**src/rtl/bp_update_sched_pkg.sv**
```systemverilog
// Shared types and configuration constants for the branch-predictor update scheduler.
// Holds the queue entry struct, default sizes and the round-robin selector enum.
package bp_update_sched_pkg;

    // Configuration defaults
    localparam int DEPTH_DEF  = 4;
    localparam int ADDR_W_DEF = 32;

    // Widest address an entry can carry; narrower builds zero-extend into it
    localparam int ADDR_W_MAX = 64;

    // Round-robin selector: which requester wins when both are valid
    typedef enum logic {
        RR_A = 1'b0,
        RR_B = 1'b1
    } rr_sel_e;

    // One queued predictor update
    typedef struct packed {
        logic [ADDR_W_MAX-1:0] pc;
        logic [ADDR_W_MAX-1:0] npc;
        logic                  taken;
    } bp_entry_t;

endpackage

```
**src/rtl/bp_update_sched_if.sv**
```systemverilog
// Handshake/payload bundle between the two update requesters and the predictor.
// master: requesters + predictor side (drives valid/payload/stall/clear); slave: scheduler.
interface bp_update_sched_if
    import bp_update_sched_pkg::*;
#(
    parameter int DEPTH  = DEPTH_DEF,
    parameter int ADDR_W = ADDR_W_DEF
) ();

    // Requester A (branch unit)
    logic              a_valid;
    logic [ADDR_W-1:0] a_pc;
    logic [ADDR_W-1:0] a_npc;
    logic              a_taken;
    logic              a_ready;

    // Requester B (jump/commit unit)
    logic              b_valid;
    logic [ADDR_W-1:0] b_pc;
    logic [ADDR_W-1:0] b_npc;
    logic              b_taken;
    logic              b_ready;

    // Predictor side
    logic              stall;
    logic              clear;
    logic              predict_update;
    logic [ADDR_W-1:0] branch_pc;
    logic [ADDR_W-1:0] branch_npc;
    logic              actual_result;

    logic [$clog2(DEPTH):0] count;

    modport master (
        output a_valid, a_pc, a_npc, a_taken,
        output b_valid, b_pc, b_npc, b_taken,
        output stall, clear,
        input  a_ready, b_ready,
        input  predict_update, branch_pc, branch_npc, actual_result,
        input  count
    );

    modport slave (
        input  a_valid, a_pc, a_npc, a_taken,
        input  b_valid, b_pc, b_npc, b_taken,
        input  stall, clear,
        output a_ready, b_ready,
        output predict_update, branch_pc, branch_npc, actual_result,
        output count
    );

endinterface

```
**src/rtl/bp_update_sched_arb.sv**
```systemverilog
// bp_rr_arbiter: 2-way round-robin winner select and last-granted pointer.
// Ports: clk_i, rst_ni, req_a_i/req_b_i (valids), gnt_a_i/gnt_b_i (transfers), win_a_o.
module bp_rr_arbiter
    import bp_update_sched_pkg::*;
(
    input  logic clk_i,
    input  logic rst_ni,
    input  logic req_a_i,
    input  logic req_b_i,
    input  logic gnt_a_i,
    input  logic gnt_b_i,
    output logic win_a_o
);

    rr_sel_e prio_q;

    // A lone requester always wins; the pointer only breaks ties
    always_comb begin
        win_a_o = (prio_q == RR_A);
        if (req_a_i && !req_b_i) begin
            win_a_o = 1'b1;
        end else if (!req_a_i && req_b_i) begin
            win_a_o = 1'b0;
        end
    end

    // After a single grant, favour the side that was not served.
    // A double grant serves both, so the pointer is left alone.
    always_ff @(posedge clk_i or negedge rst_ni) begin
        if (!rst_ni) begin
            prio_q <= RR_A;
        end else if (gnt_a_i && !gnt_b_i) begin
            prio_q <= RR_B;
        end else if (gnt_b_i && !gnt_a_i) begin
            prio_q <= RR_A;
        end
    end

endmodule

```
**src/rtl/bp_update_sched.sv**
```systemverilog
// bp_update_sched: queues resolved-branch updates from two requesters and drains one per cycle.
// Ports: clk, rst (async active-low), bus (slave modport); BP_UPDATE_BYPASS_EN enables empty-queue bypass.
module bp_update_sched
    import bp_update_sched_pkg::*;
#(
    parameter int DEPTH  = DEPTH_DEF,
    parameter int ADDR_W = ADDR_W_DEF
) (
    input  logic               clk,
    input  logic               rst,
    bp_update_sched_if.slave   bus
);

    localparam int PW = $clog2(DEPTH);
    localparam int CW = PW + 1;

    localparam logic [CW:0] FREE_MAX = (CW+1)'(DEPTH);
    localparam logic [CW:0] FREE_ONE = (CW+1)'(1);
    localparam logic [CW:0] FREE_TWO = (CW+1)'(2);

    logic [PW-1:0] head_q, head_d;
    logic [PW-1:0] tail_q, tail_d;
    logic [PW-1:0] tail_p1;
    logic [CW-1:0] count_q, count_d;

    bp_entry_t mem_q [DEPTH];
    bp_entry_t out_q;
    logic      pu_q;

    bp_entry_t a_ent, b_ent, hd_ent, byp_ent;
    bp_entry_t wr0_ent, wr1_ent;
    logic      wr0_en, wr1_en;

    logic          drain;
    logic [CW:0]   free;
    logic          win_a;
    logic          rdy_a, rdy_b;
    logic          xfer_a, xfer_b;
    logic          bypass;

    bp_rr_arbiter u_arb (
        .clk_i   (clk),
        .rst_ni  (rst),
        .req_a_i (bus.a_valid),
        .req_b_i (bus.b_valid),
        .gnt_a_i (xfer_a),
        .gnt_b_i (xfer_b),
        .win_a_o (win_a)
    );

    // Handshake and drain decision
    always_comb begin
        drain = (count_q != '0) && !bus.stall && !bus.clear;
        // A drain this cycle frees one slot for an incoming write
        free  = FREE_MAX - {1'b0, count_q} + {{CW{1'b0}}, drain};
        rdy_a = rst && !bus.clear && (win_a ? (free >= FREE_ONE) : (free >= FREE_TWO));
        rdy_b = rst && !bus.clear && (!win_a ? (free >= FREE_ONE) : (free >= FREE_TWO));
        xfer_a = bus.a_valid && rdy_a;
        xfer_b = bus.b_valid && rdy_b;
`ifdef BP_UPDATE_BYPASS_EN
        bypass = (count_q == '0) && !bus.stall && !bus.clear && (xfer_a ^ xfer_b);
`else
        bypass = 1'b0;
`endif
    end

    // Payload packing and write-port steering
    always_comb begin
        a_ent       = '0;
        a_ent.pc    = ADDR_W_MAX'(bus.a_pc);
        a_ent.npc   = ADDR_W_MAX'(bus.a_npc);
        a_ent.taken = bus.a_taken;
        b_ent       = '0;
        b_ent.pc    = ADDR_W_MAX'(bus.b_pc);
        b_ent.npc   = ADDR_W_MAX'(bus.b_npc);
        b_ent.taken = bus.b_taken;

        hd_ent  = mem_q[head_q];
        byp_ent = xfer_a ? a_ent : b_ent;

        wr0_en  = 1'b0;
        wr1_en  = 1'b0;
        wr0_ent = a_ent;
        wr1_ent = b_ent;
        // A always takes the lower slot when both are accepted
        if (!bypass) begin
            if (xfer_a) begin
                wr0_en = 1'b1;
                wr1_en = xfer_b;
            end else if (xfer_b) begin
                wr0_en  = 1'b1;
                wr0_ent = b_ent;
            end
        end
        tail_p1 = tail_q + PW'(1);
    end

    // Pointer and occupancy next-state
    always_comb begin
        head_d  = head_q + PW'(drain);
        tail_d  = tail_q + PW'(wr0_en) + PW'(wr1_en);
        count_d = count_q - CW'(drain) + CW'(wr0_en) + CW'(wr1_en);
        if (bus.clear) begin
            head_d  = '0;
            tail_d  = '0;
            count_d = '0;
        end
    end

    always_ff @(posedge clk or negedge rst) begin
        if (!rst) begin
            head_q  <= '0;
            tail_q  <= '0;
            count_q <= '0;
        end else begin
            head_q  <= head_d;
            tail_q  <= tail_d;
            count_q <= count_d;
        end
    end

    always_ff @(posedge clk or negedge rst) begin
        if (!rst) begin
            for (int i = 0; i < DEPTH; i++) begin
                mem_q[i] <= '0;
            end
        end else begin
            if (wr0_en) begin
                mem_q[tail_q] <= wr0_ent;
            end
            if (wr1_en) begin
                mem_q[tail_p1] <= wr1_ent;
            end
        end
    end

    // Output register: payload holds between strobes
    always_ff @(posedge clk or negedge rst) begin
        if (!rst) begin
            pu_q  <= 1'b0;
            out_q <= '0;
        end else begin
            pu_q <= drain || bypass;
            if (drain) begin
                out_q <= hd_ent;
            end else if (bypass) begin
                out_q <= byp_ent;
            end
        end
    end

    // Zero-extended upper address bits are never driven out
    if (ADDR_W < ADDR_W_MAX) begin : g_pad
        logic unused_hi;
        assign unused_hi = ^{out_q.pc[ADDR_W_MAX-1:ADDR_W], out_q.npc[ADDR_W_MAX-1:ADDR_W]};
    end

    assign bus.a_ready        = rdy_a;
    assign bus.b_ready        = rdy_b;
    assign bus.predict_update = pu_q;
    assign bus.branch_pc      = out_q.pc[ADDR_W-1:0];
    assign bus.branch_npc     = out_q.npc[ADDR_W-1:0];
    assign bus.actual_result  = out_q.taken;
    assign bus.count          = count_q;

endmodule

```
**src/flat_wrapper.sv**
```systemverilog
// flat-port wrapper written by rule: the top's interface ports become plain ports
module bp_update_sched_flat import bp_update_sched_pkg::*;
#(
    parameter int DEPTH  = DEPTH_DEF,
    parameter int ADDR_W = ADDR_W_DEF
)
  (clk, rst, bus_a_valid, bus_a_pc, bus_a_npc, bus_a_taken, bus_b_valid, bus_b_pc, bus_b_npc, bus_b_taken, bus_stall, bus_clear, bus_a_ready, bus_b_ready, bus_predict_update, bus_branch_pc, bus_branch_npc, bus_actual_result, bus_count);
  bp_update_sched_if #(.DEPTH(DEPTH), .ADDR_W(ADDR_W)) bus_i ();
  input  logic clk;
  input  logic rst;
  input wire logic [$bits(bus_i.a_valid)-1:0] bus_a_valid;
  input wire logic [$bits(bus_i.a_pc)-1:0] bus_a_pc;
  input wire logic [$bits(bus_i.a_npc)-1:0] bus_a_npc;
  input wire logic [$bits(bus_i.a_taken)-1:0] bus_a_taken;
  input wire logic [$bits(bus_i.b_valid)-1:0] bus_b_valid;
  input wire logic [$bits(bus_i.b_pc)-1:0] bus_b_pc;
  input wire logic [$bits(bus_i.b_npc)-1:0] bus_b_npc;
  input wire logic [$bits(bus_i.b_taken)-1:0] bus_b_taken;
  input wire logic [$bits(bus_i.stall)-1:0] bus_stall;
  input wire logic [$bits(bus_i.clear)-1:0] bus_clear;
  output wire logic [$bits(bus_i.a_ready)-1:0] bus_a_ready;
  output wire logic [$bits(bus_i.b_ready)-1:0] bus_b_ready;
  output wire logic [$bits(bus_i.predict_update)-1:0] bus_predict_update;
  output wire logic [$bits(bus_i.branch_pc)-1:0] bus_branch_pc;
  output wire logic [$bits(bus_i.branch_npc)-1:0] bus_branch_npc;
  output wire logic [$bits(bus_i.actual_result)-1:0] bus_actual_result;
  output wire logic [$bits(bus_i.count)-1:0] bus_count;
  assign bus_i.a_valid = bus_a_valid;
  assign bus_i.a_pc = bus_a_pc;
  assign bus_i.a_npc = bus_a_npc;
  assign bus_i.a_taken = bus_a_taken;
  assign bus_i.b_valid = bus_b_valid;
  assign bus_i.b_pc = bus_b_pc;
  assign bus_i.b_npc = bus_b_npc;
  assign bus_i.b_taken = bus_b_taken;
  assign bus_i.stall = bus_stall;
  assign bus_i.clear = bus_clear;
  assign bus_a_ready = bus_i.a_ready;
  assign bus_b_ready = bus_i.b_ready;
  assign bus_predict_update = bus_i.predict_update;
  assign bus_branch_pc = bus_i.branch_pc;
  assign bus_branch_npc = bus_i.branch_npc;
  assign bus_actual_result = bus_i.actual_result;
  assign bus_count = bus_i.count;
  bp_update_sched #(.DEPTH(DEPTH), .ADDR_W(ADDR_W)) u_core (.clk(clk), .rst(rst), .bus(bus_i));
endmodule
```
**config.mk**
```make
export PLATFORM = asap7
export DESIGN_NAME = bp_update_sched_flat
export DESIGN_NICKNAME = d
export VERILOG_FILES = /design/src/rtl/bp_update_sched_pkg.sv /design/src/rtl/bp_update_sched_if.sv /design/src/rtl/bp_update_sched_arb.sv /design/src/rtl/bp_update_sched.sv /design/src/flat_wrapper.sv
export SDC_FILE = /design/constraint.sdc
export NUM_CORES = 1
export LEC_CHECK = 0
export ABC_AREA = 1
export BUFFER_PORTS_ARGS = -buffer_cell BUFx2_ASAP7_75t_R
export CAP_MARGIN = 10
export CORE_ASPECT_RATIO = 1.4
export CORE_MARGIN = 0.5
export CORE_UTILIZATION = 34
export CORNER = WC
export CTS_CLUSTER_SIZE = 28
export DETAILED_ROUTE_END_ITERATION = 7
export SLEW_MARGIN = 20
export SYNTH_ARGS = -nofsm -noshare
export SYNTH_HDL_FRONTEND = slang
export SYNTH_SLANG_ARGS = --single-unit
```
**constraint.sdc**
```tcl
# times in ps, capacitances in fF
create_clock -name clk -period 760 [get_ports clk]
set_clock_uncertainty 20 [all_clocks]
set_input_delay 152 -clock clk [delete_from_list [all_inputs] [get_ports clk]]
set_output_delay 152 -clock clk [all_outputs]
set_load 5 [all_outputs]
```
==> results.md, run 1 <==
- For this run, design rule violations remaining after detail routing come to 0.
- The aggregate global-route resource usage is a little over a tenth.
- The setup violation total in the final timing report is 0.
- For the worst setup path, the data arrival time is 787 ps.
- The critical path in this run is classified as reg2reg.
- The number of core rows is 139.
- The run finished with clean final reports.
- Walking the worst path, the cells encountered are INVx2, NOR2x1, NAND2x1, NAND2x2, NAND2x1, NAND3x1, BUFx2, AOI21x1, INVx3, OAI21x1, BUFx4f, BUFx4f, BUFx5, NOR2x1, NOR2x1.
- The synthesized netlist devotes between 20% and 30% of its cell area to compound gates.
- The path type of the worst min-delay path is in2reg.
- The total grt overflow is 0.
- Wire segments on M4 add up to 826 um in the final route.
- The remaining antenna violation count after routing is 0.
- STA classifies the critical path endpoint as a flop.
- The number of fill cells is 5157.
- The first-pass detailed-route iteration total is 6.
- The maximum number of pins on one net before global-route repair is 90.
- The final weighted congestion in routability-driven placement is approximately 0.55.
- The layout overhead on the synthesized area is 11.6%.
- The total number of clock tree sinks is 334.
- The cell type with the highest occurrence count on the critical path is NOR2x1_ASAP7_75t_R.
- Of the available clock period, the critical path in the final layout requires 93.4%.
- On the worst path, the slowest cell contributes a delay of between 100 and 150 ps.
- The die outline height is 38.7 um.
- In this run the worst path has a maximum fanout of 11.
- The number of buffers added on ports is 206.
- The core footprint is 1010 sq um.
- Setup repair after global routing left no endpoint under its margin.
- The sum of buffers and inverters on the critical path is 6.
- Detailed routing placed a total of between 5 and 6 mm of wire on M3.
- The number of register bits inferred by synthesis is 334.
- After synthesis, flip-flops and latches occupy 36.6% of the total area.
- The filler-free cell count of the finished design is 3431.
- The setup TNS is 0 ps.
- The launching element type of the critical path is a flop.
- The worst vdd rail ir drop is a little over 2000 uV.
- The utilization after layout is 38.2%.
- The worst path needs 710 ps of the cycle, external delays included.
- The synthesized-area fraction occupied by xor and xnor cells is less than 1%.
- For this block, wires on M2 add up to between 3 and 4 mm.
- The cell leakage power is ~3800 nW.
- The first routing iteration left 411 violations.
- The clock insertion delay at the later pin of the skew report is 137 ps.
- For this run, the post-layout net count is 3207.
- Measured along the x axis, the die boundary spans between 20 and 30 um.
- The initial utilization of the core area, before any placement, comes to 34.3%.
- In this run the tightest slew margin relative to its limit is 5.44%.
- The final count of pins violating max slew is 0.
- The dominant combinational cell family by area after synthesis is simple AND/OR/NAND/NOR gates.
- The required arrival time at the worst endpoint is 837 ps.
- The largest individual stage delay along the critical path comes from the cell DFFASRHQNx1_ASAP7_75t_R.
- The routed layout has 25300 vias.
- The max-cap check violation count is 0.
- In this run, CTS created clock tree buffers numbering 21.
- The area fraction in and, or, nand and nor cells after synthesis is around a third.
- The post-cts resize count is 0.
- In this design, the largest share of critical-path delay is due to buffers and inverters.
- The detailed-placement wirelength estimate is 6.03 mm.
- For this run, the top clock speed supported by timing is ~1400 MHz.
- CTS built an H-tree with a depth of 1.
- The maximum root-to-sink buffer count is 3.
- The number of different library cells used by synthesis comes to 26.
- The post-CTS setup buffer count is 0.
- The clock transition time at the flip-flop clock pins of the worst setup and hold paths is between 20 and 25 ps.
- The count of synthesis-stage warnings from yosys is 1.
- Including well taps, the total number of placed cells is roughly 3400.
- A synthesized cell averages 0.131 sq um.
- The detailed-route vias per instance is about 7.4.
- Power spread over the standard cell area amounts to 4780 nW/um^2.
- The actual slew at the worst max-slew pin is 303 ps.
- The CTS tree is done.
- The number of hold-repair buffers added at the cts stage is 0.
- The adder and majority cell fraction of the synthesized area is 0.215%.
- The via count of the first global-routing pass is between 20000 and 25000.
- 207 I/O pins were placed.
- The tree is rooted in a BUFx8_ASAP7_75t_R.
- The first global-routing pass estimated between 10 and 15 mm of wire.
- Dividing the detail-routed wire length by the instance count gives 2.77 um.
- The total routed wirelength is roughly 9.5 mm.
- The count of final hold-check violations came to 0.
- The fraction of final layout cells sized beyond drive strength 1 is 11.3%.
- The cell area after synthesis is 346 sq um.
- The floorplan step defined a die boundary enclosing 1080 sq um.
- The number of antenna cells inserted is 0.
- Synthesis handed over a netlist of 2637 instances.
[synth_stat cells (all sizes together)]
| library cell | instances | area share, % |
|---|---|---|
| OR3 | 2 | 0.051 |
| AOI21 | 60 | 2.0 |
| OA21 | 2 | 0.059 |
| XOR2 | 1 | 0.046 |
| NAND2 | 262 | 6.7 |
| FA | 3 | 0.18 |
| AND2 | 6 | 0.15 |
| MAJ | 1 | 0.038 |
| NOR3 | 29 | 1.3 |
| OAI21 | 372 | 13 |
| AOI211 | 2 | 0.10 |
| AND3 | 113 | 2.9 |
| AO21 | 325 | 8.2 |
| DFFASRHQN | 334 | 37 |
| NAND3 | 224 | 10 |
| BUF | 209 | 4.9 |
| TIEHI | 1 | 0.013 |
| INV | 301 | 3.8 |
| NOR2 | 390 | 9.9 |
[cell usage in the layout, fill, tap and decap left out, types with 2 or more instances in the layout]
cell and n:
NOR2x1_ASAP7_75t_R 389, OAI21x1_ASAP7_75t_R 372, DFFASRHQNx1_ASAP7_75t_R 334, TIEHIx1_ASAP7_75t_R 334, AO21x1_ASAP7_75t_R 325, INVx1_ASAP7_75t_R 290
NAND2x1_ASAP7_75t_R 258, BUFx2_ASAP7_75t_R 229, NAND3x1_ASAP7_75t_R 224, AND3x1_ASAP7_75t_R 113, AOI21x1_ASAP7_75t_R 60, NOR3x1_ASAP7_75t_R 29
BUFx6f_ASAP7_75t_R 22, BUFx5_ASAP7_75t_R 21, BUFx16f_ASAP7_75t_R 18, BUFx3_ASAP7_75t_R 12, INVx4_ASAP7_75t_R 6, AND2x2_ASAP7_75t_R 6
BUFx8_ASAP7_75t_R 6, INVx2_ASAP7_75t_R 5, BUFx10_ASAP7_75t_R 5, NAND2x2_ASAP7_75t_R 4, INVx3_ASAP7_75t_R 4, FAx1_ASAP7_75t_R 3
OR3x1_ASAP7_75t_R 2, AOI211x1_ASAP7_75t_R 2, OA21x2_ASAP7_75t_R 2, INVx5_ASAP7_75t_R 2, BUFx4f_ASAP7_75t_R 2
[logic make-up (layout without fill, tap and decap cells)]
| kind of cell | after synthesis | count (layout) |
|---|---|---|
| simple gates | 1026 | 1026 |
| compound gates | 761 | 761 |
| buf+inv | 510 | 623 |
| flops | 334 | 334 |
| fa+ha+maj | 4 | 4 |
| other cells | 1 | 334 |
| xor+xnor | 1 | 1 |
[power breakdown]
part           leakage, nW  internal, mW  switching, mW
Clock                  179         0.174          0.155
Sequential             850         0.640         0.0998
Combinational         2720         0.315          0.458
Total                 3750          1.13          0.713
[worst min-delay path, stage by stage]
cell,delay [ps]
BUFx2_ASAP7_75t_R,30
NOR2x1_ASAP7_75t_R,19
OAI21x1_ASAP7_75t_R,14
[routing by layer]
metal	part of all wire (%)	global-route usage, %	up-vias
M3	53	23.3	1507
M7	0	0	-
M4	8.7	1.36	156
M1	-	-	9067
M5	3.0	2.15	2
M6	0.053	0	0
M2	35	23.7	14600
[area by class of cell]
class	instances	area, sq um	share of cell area, %
well taps	348	10.1	2.63
flip-flops and latches	334	127	32.8
clock inverters	7	0.671	0.174
multi-input cells	1792	189	48.9
clock buffers	31	7.89	2.04
tie cells	334	14.6	3.79
repair buffers	284	23.6	6.12
inverters	301	13.5	3.49
[flip-flops by register name, indices dropped and copies added, names as in the netlist, 2 cells and up]
| register | cells |
|---|---|
| u_core.bus.branch_npc | 32 |
| u_core.bus.count | 3 |
| u_core.head_q | 2 |
| u_core.mem_q | 260 |
| u_core.tail_q | 2 |
| u_core.bus.branch_pc | 32 |
[through the flow]
| step | instance area [sq um] | hold slack [ps] | power, mW | worst slack (ps) |
|---|---|---|---|---|
| after floorplan | 360 | 59.1 | 1.38 | 2.72 |
| after global placement | 377 | 62.2 | 1.52 | 13.6 |
| after detailed placement | 377 | 62.7 | 1.53 | 10.0 |
| after CTS | 386 | 30.2 | 1.86 | 53.1 |
| after global routing | 386 | 29.2 | 1.91 | 27.6 |
| final | 386 | 37.8 | 1.85 | 50.1 |
[final timing paths]
kind | from | endpoint | slack, ps | cells past startpoint
worst min-delay path | bus_b_npc[8] | u_core.mem_q[138]$_DFF_PN0_ | 38 | 3
max in group asynchronous | rst | u_core.mem_q[285]$_DFF_PN0_ | 455 | 3
worst min register to register | u_core.bus.branch_npc[26]$_DFFE_PN0P_ | u_core.bus.branch_npc[26]$_DFFE_PN0P_ | 61 | 1
min in group asynchronous | rst | u_core.mem_q[259]$_DFF_PN0_ | 51 | 2
worst max-delay path | u_core.bus.count[1]$_DFF_PN0_ | u_core.mem_q[396]$_DFF_PN0_ | 50 | 15
worst max register to register | u_core.bus.count[1]$_DFF_PN0_ | u_core.mem_q[396]$_DFF_PN0_ | 50 | 15
No activity file was read; power rests on OpenSTA's default activity.
==> run 2: changes to the inputs <==
--- a/config.mk
+++ b/config.mk
@@ -12,6 +12,7 @@
 export CORE_MARGIN = 0.5
 export CORE_UTILIZATION = 34
 export CORNER = WC
+export CTS_BUF_LIST = BUFx4_ASAP7_75t_R BUFx8_ASAP7_75t_R
 export CTS_CLUSTER_SIZE = 28
 export DETAILED_ROUTE_END_ITERATION = 7
 export SLEW_MARGIN = 20
==> run 2 against run 1 <==
Worst setup slack better by 14 ps. Critical path type unchanged. Sequential power hardly changed. Global-route usage is 0.15 points higher.
==> results.md, run 2 (same netlist as run 1, synthesis figures left out) <==
- The CTS tree is done (unchanged).
- The number of buffers added by the clock tree synthesis step is 45 (was 21).
- The total routed wirelength was 9.59 mm (was 9.50 mm).
- The M3 track utilization from global routing is 23.3% (about the same).
- The largest stage delay on the critical path was 103 ps (was 104 ps).
- The highest clock rate came to 1440 MHz (was 1410 MHz).
- The routed via count is 25400 (was 25300).
- The detailed-placement wirelength estimate is 6.03 mm (unchanged).
- The I/O pin total came to 207 (unchanged).
- The post-route worst hold slack is 45.2 ps (was 37.8 ps).
- The post-CTS setup buffer count came to 0 (unchanged).
- The fraction of final layout cells sized beyond drive strength 1 came to 12.5% (was 11.3%).
- The global-route wire length before repair was 14.1 mm (was 13.9 mm).
- The width of the die is 27.9 um (unchanged).
- The count of final hold-check violations came to 0 (unchanged).
- The power per cell area is 4920 nW/um^2 (was 4780 nW/um^2).
- The number of design rule violations left after detail routing is 0 (unchanged).
- The total power consumption of the routed design is 1.92 mW (was 1.85 mW).
- The clock transition time at the flip-flop clock pins of the worst setup and hold paths is 22 ps (was 25 ps).
- The global-route layer with the greatest usage is M2 (unchanged).
- The number of cells on the worst reg-to-reg path is 15 (unchanged).
- The setup violation total in the final timing report is 0 (unchanged).
- The total grt overflow is 0 (unchanged).
- The area enclosed by the die boundary is 1080 sq um (unchanged).
- Commonest cells after routing, fill and taps aside: NOR2x1_ASAP7_75t_R (389), OAI21x1_ASAP7_75t_R (372), DFFASRHQNx1_ASAP7_75t_R (334), TIEHIx1_ASAP7_75t_R (334), AO21x1_ASAP7_75t_R (325) (unchanged).
- The final setup slack of the worst path is 64.2 ps (was 50.1 ps).
- Run status: finished clean (unchanged).
- The remaining antenna violation count after routing is 0 (unchanged).
- The via count of the first global-routing pass was 23000 (was 22800).
- The master cell of the clock root buffer is BUFx8_ASAP7_75t_R (unchanged).
- The maximum fanout encountered on the critical timing path is 11 (unchanged).
- The final weighted congestion in routability-driven placement is 0.553 (unchanged).
- The starting density of the core is 34.3% (unchanged).
- The minimum clock period is 696 ps (was 710 ps).
- The number of hold-repair buffers added at the cts stage is 0 (unchanged).
- The timing startpoint of the critical path is u_core.bus.count[1]$_DFF_PN0_ (unchanged).
- The signal arrival time at the worst endpoint is 770 ps (was 787 ps).
- The share of the clock period used by the worst path after layout was 91.6% (was 93.4%).
- The final count of pins violating max slew is 0 (unchanged).
- The worst vdd rail ir drop was 2080 uV (was 2030 uV).
- The max-cap check violation count was 0 (unchanged).
- The die outline height came to 38.7 um (unchanged).
- The critical path endpoint category is a flop (unchanged).
- The timing endpoint of the critical path is u_core.mem_q[396]$_DFF_PN0_ (unchanged).
- The required arrival time at the worst endpoint is 835 ps (was 837 ps).
- The cell type with the highest occurrence count on the critical path is NOR2x1_ASAP7_75t_R (unchanged).
- The number of DRC markers in iteration 0 was 404 (was 411).
- The core footprint was 1010 sq um (unchanged).
- The post-cts resize count is 0 (unchanged).
- The library cell contributing the largest single delay on the critical path is DFFASRHQNx1_ASAP7_75t_R (unchanged).
- The number of core rows came to 139 (unchanged).
- The capture point of the worst reg-to-reg path is u_core.mem_q[396]$_DFF_PN0_ (unchanged).
- The M2 usage is 23.7% (about the same).
- The number of antenna cells inserted came to 0 (unchanged).
- The startpoint of the worst register-to-register path is u_core.bus.count[1]$_DFF_PN0_ (unchanged).
- The post-detailed-placement cell area came to 377 sq um (unchanged).
- The clock insertion delay at the later pin of the skew report was 131 ps (was 137 ps).
- The flip-flop count of the largest register, all copies and words added is 260 (unchanged).
- The layout overhead on the synthesized area is 12.8% (was 11.6%).
- The detailed-route vias per instance is 7.30 (was 7.37).
- The launching element type of the critical path is a flop (unchanged).
- The maximum number of pins on one net before global-route repair is 90 (unchanged).
- The pre-CTS setup slack is 10.0 ps (unchanged).
- The total number of clock tree sinks is 334 (unchanged).
- The cell area after layout is 390 sq um (was 386 sq um).
- RSZ-0062 raised after global routing: no (unchanged).
- The wire length per cell after detailed routing came to 2.76 um (was 2.77 um).
- The kind of critical path is reg2reg (unchanged).
- The maximum root-to-sink buffer count is 3 (unchanged).
- The global routing usage on M4 is 1.77% (was 1.36%).
- The setup TNS is 0 ps (unchanged).
- The first-pass detailed-route iteration total is 4 (was 6).
- The path type of the worst min-delay path is in2reg (unchanged).
- The number of buffers added on ports is 206 (unchanged).
- The aggregate global-route resource usage came to 10.6% (was 10.4%).
- Critical path, cell by cell: INVx2, NOR2x1, NAND2x1, NAND2x2, NAND2x1, NAND3x1, BUFx2, AOI21x1, INVx3, OAI21x1, BUFx4f, BUFx4f, BUFx5, NOR2x1, NOR2x1 (unchanged).
- The cell leakage power is 3810 nW (was 3750 nW).
- The most common cell after layout, fill and taps aside is NOR2x1_ASAP7_75t_R (unchanged).
- The worst slew slack as a fraction of its limit is 17.7% (was 5.44%).
- The actual slew at the worst max-slew pin came to 263 ps (was 303 ps).
- The reg-to-reg setup timing slack came to 64 ps (was 50 ps).
- The final-stage net count is 3231 (was 3207).
- The top register by number of flip-flops is u_core.mem_q (unchanged).
- The number of levels in the clock H-tree is 2 (was 1).
==> run 2: changes by cell type in the layout (fill, tap and decap cells not counted), sizes merged <==
cell,change
BUF,+45
INV,-1
==> run 2: area by class of cell <==
| class | instances | area [sq um] |
|---|---|---|
| clock buffers | 76 | 12.1 |
| clock inverters | 6 | 0.481 |
| fillers | 5176 | 619 |
| inverters | 301 | 13.5 |
| multi-input cells | 1792 | 189 |
| flip-flops and latches | 334 | 127 |
| well taps | 348 | 10.1 |
| tie cells | 334 | 14.6 |
| repair buffers | 284 | 23.6 |
==> run 2: worst max-delay path, delay by kind of cell, from the launching register on <==
| kind | cells | cell delay (ps) |
|---|---|---|
| AND/OR/NAND/NOR | 7 | 208 |
| buffers and inverters | 6 | 255 |
| AO/OA/AOI/OAI | 2 | 68 |
| flip-flops | 1 | 103 |
==> run 2: metal layers <==
metal | wire length, um | part of all wire, % | vias up
M5 | 309 | 3.2 | 0
M3 | 5030 | 52 | 1525
M2 | 3380 | 35 | 14500
M4 | 861 | 9.0 | 180
M1 | - | - | 9135
M7 | 0 | 0 | -
M6 | 0 | 0 | 0
==> run 2: worst min path at each step <==
stage,from,endpoint,slack [ps],cells after the start
CTS,bus_b_npc[8],u_core.mem_q[138]$_DFF_PN0_,36,3
global placement,u_core.bus.branch_npc[26]$_DFFE_PN0P_,u_core.bus.branch_npc[26]$_DFFE_PN0P_,62,1
detailed placement,u_core.bus.branch_npc[26]$_DFFE_PN0P_,u_core.bus.branch_npc[26]$_DFFE_PN0P_,63,1
floorplan,u_core.bus.actual_result$_DFFE_PN0P_,u_core.bus.actual_result$_DFFE_PN0P_,59,1
global route,bus_b_pc[8],u_core.mem_q[202]$_DFF_PN0_,35,3
finish,bus_b_npc[1],u_core.mem_q[131]$_DFF_PN0_,45,3
==> run 2: power breakdown <==
part	switching [mW]	internal (mW)	total (mW)
clock	0.160	0.239	0.399
sequential	0.0999	0.641	0.741
combinational	0.458	0.315	0.776
total	0.718	1.19	1.92
==> run 2: through the flow <==
step	cells	util (%)
final	3475	38.6
after global routing	3475	38.6
after CTS	3475	38.6
after detailed placement	3393	37.4
after global placement	3391	37.4
after floorplan	2970	-
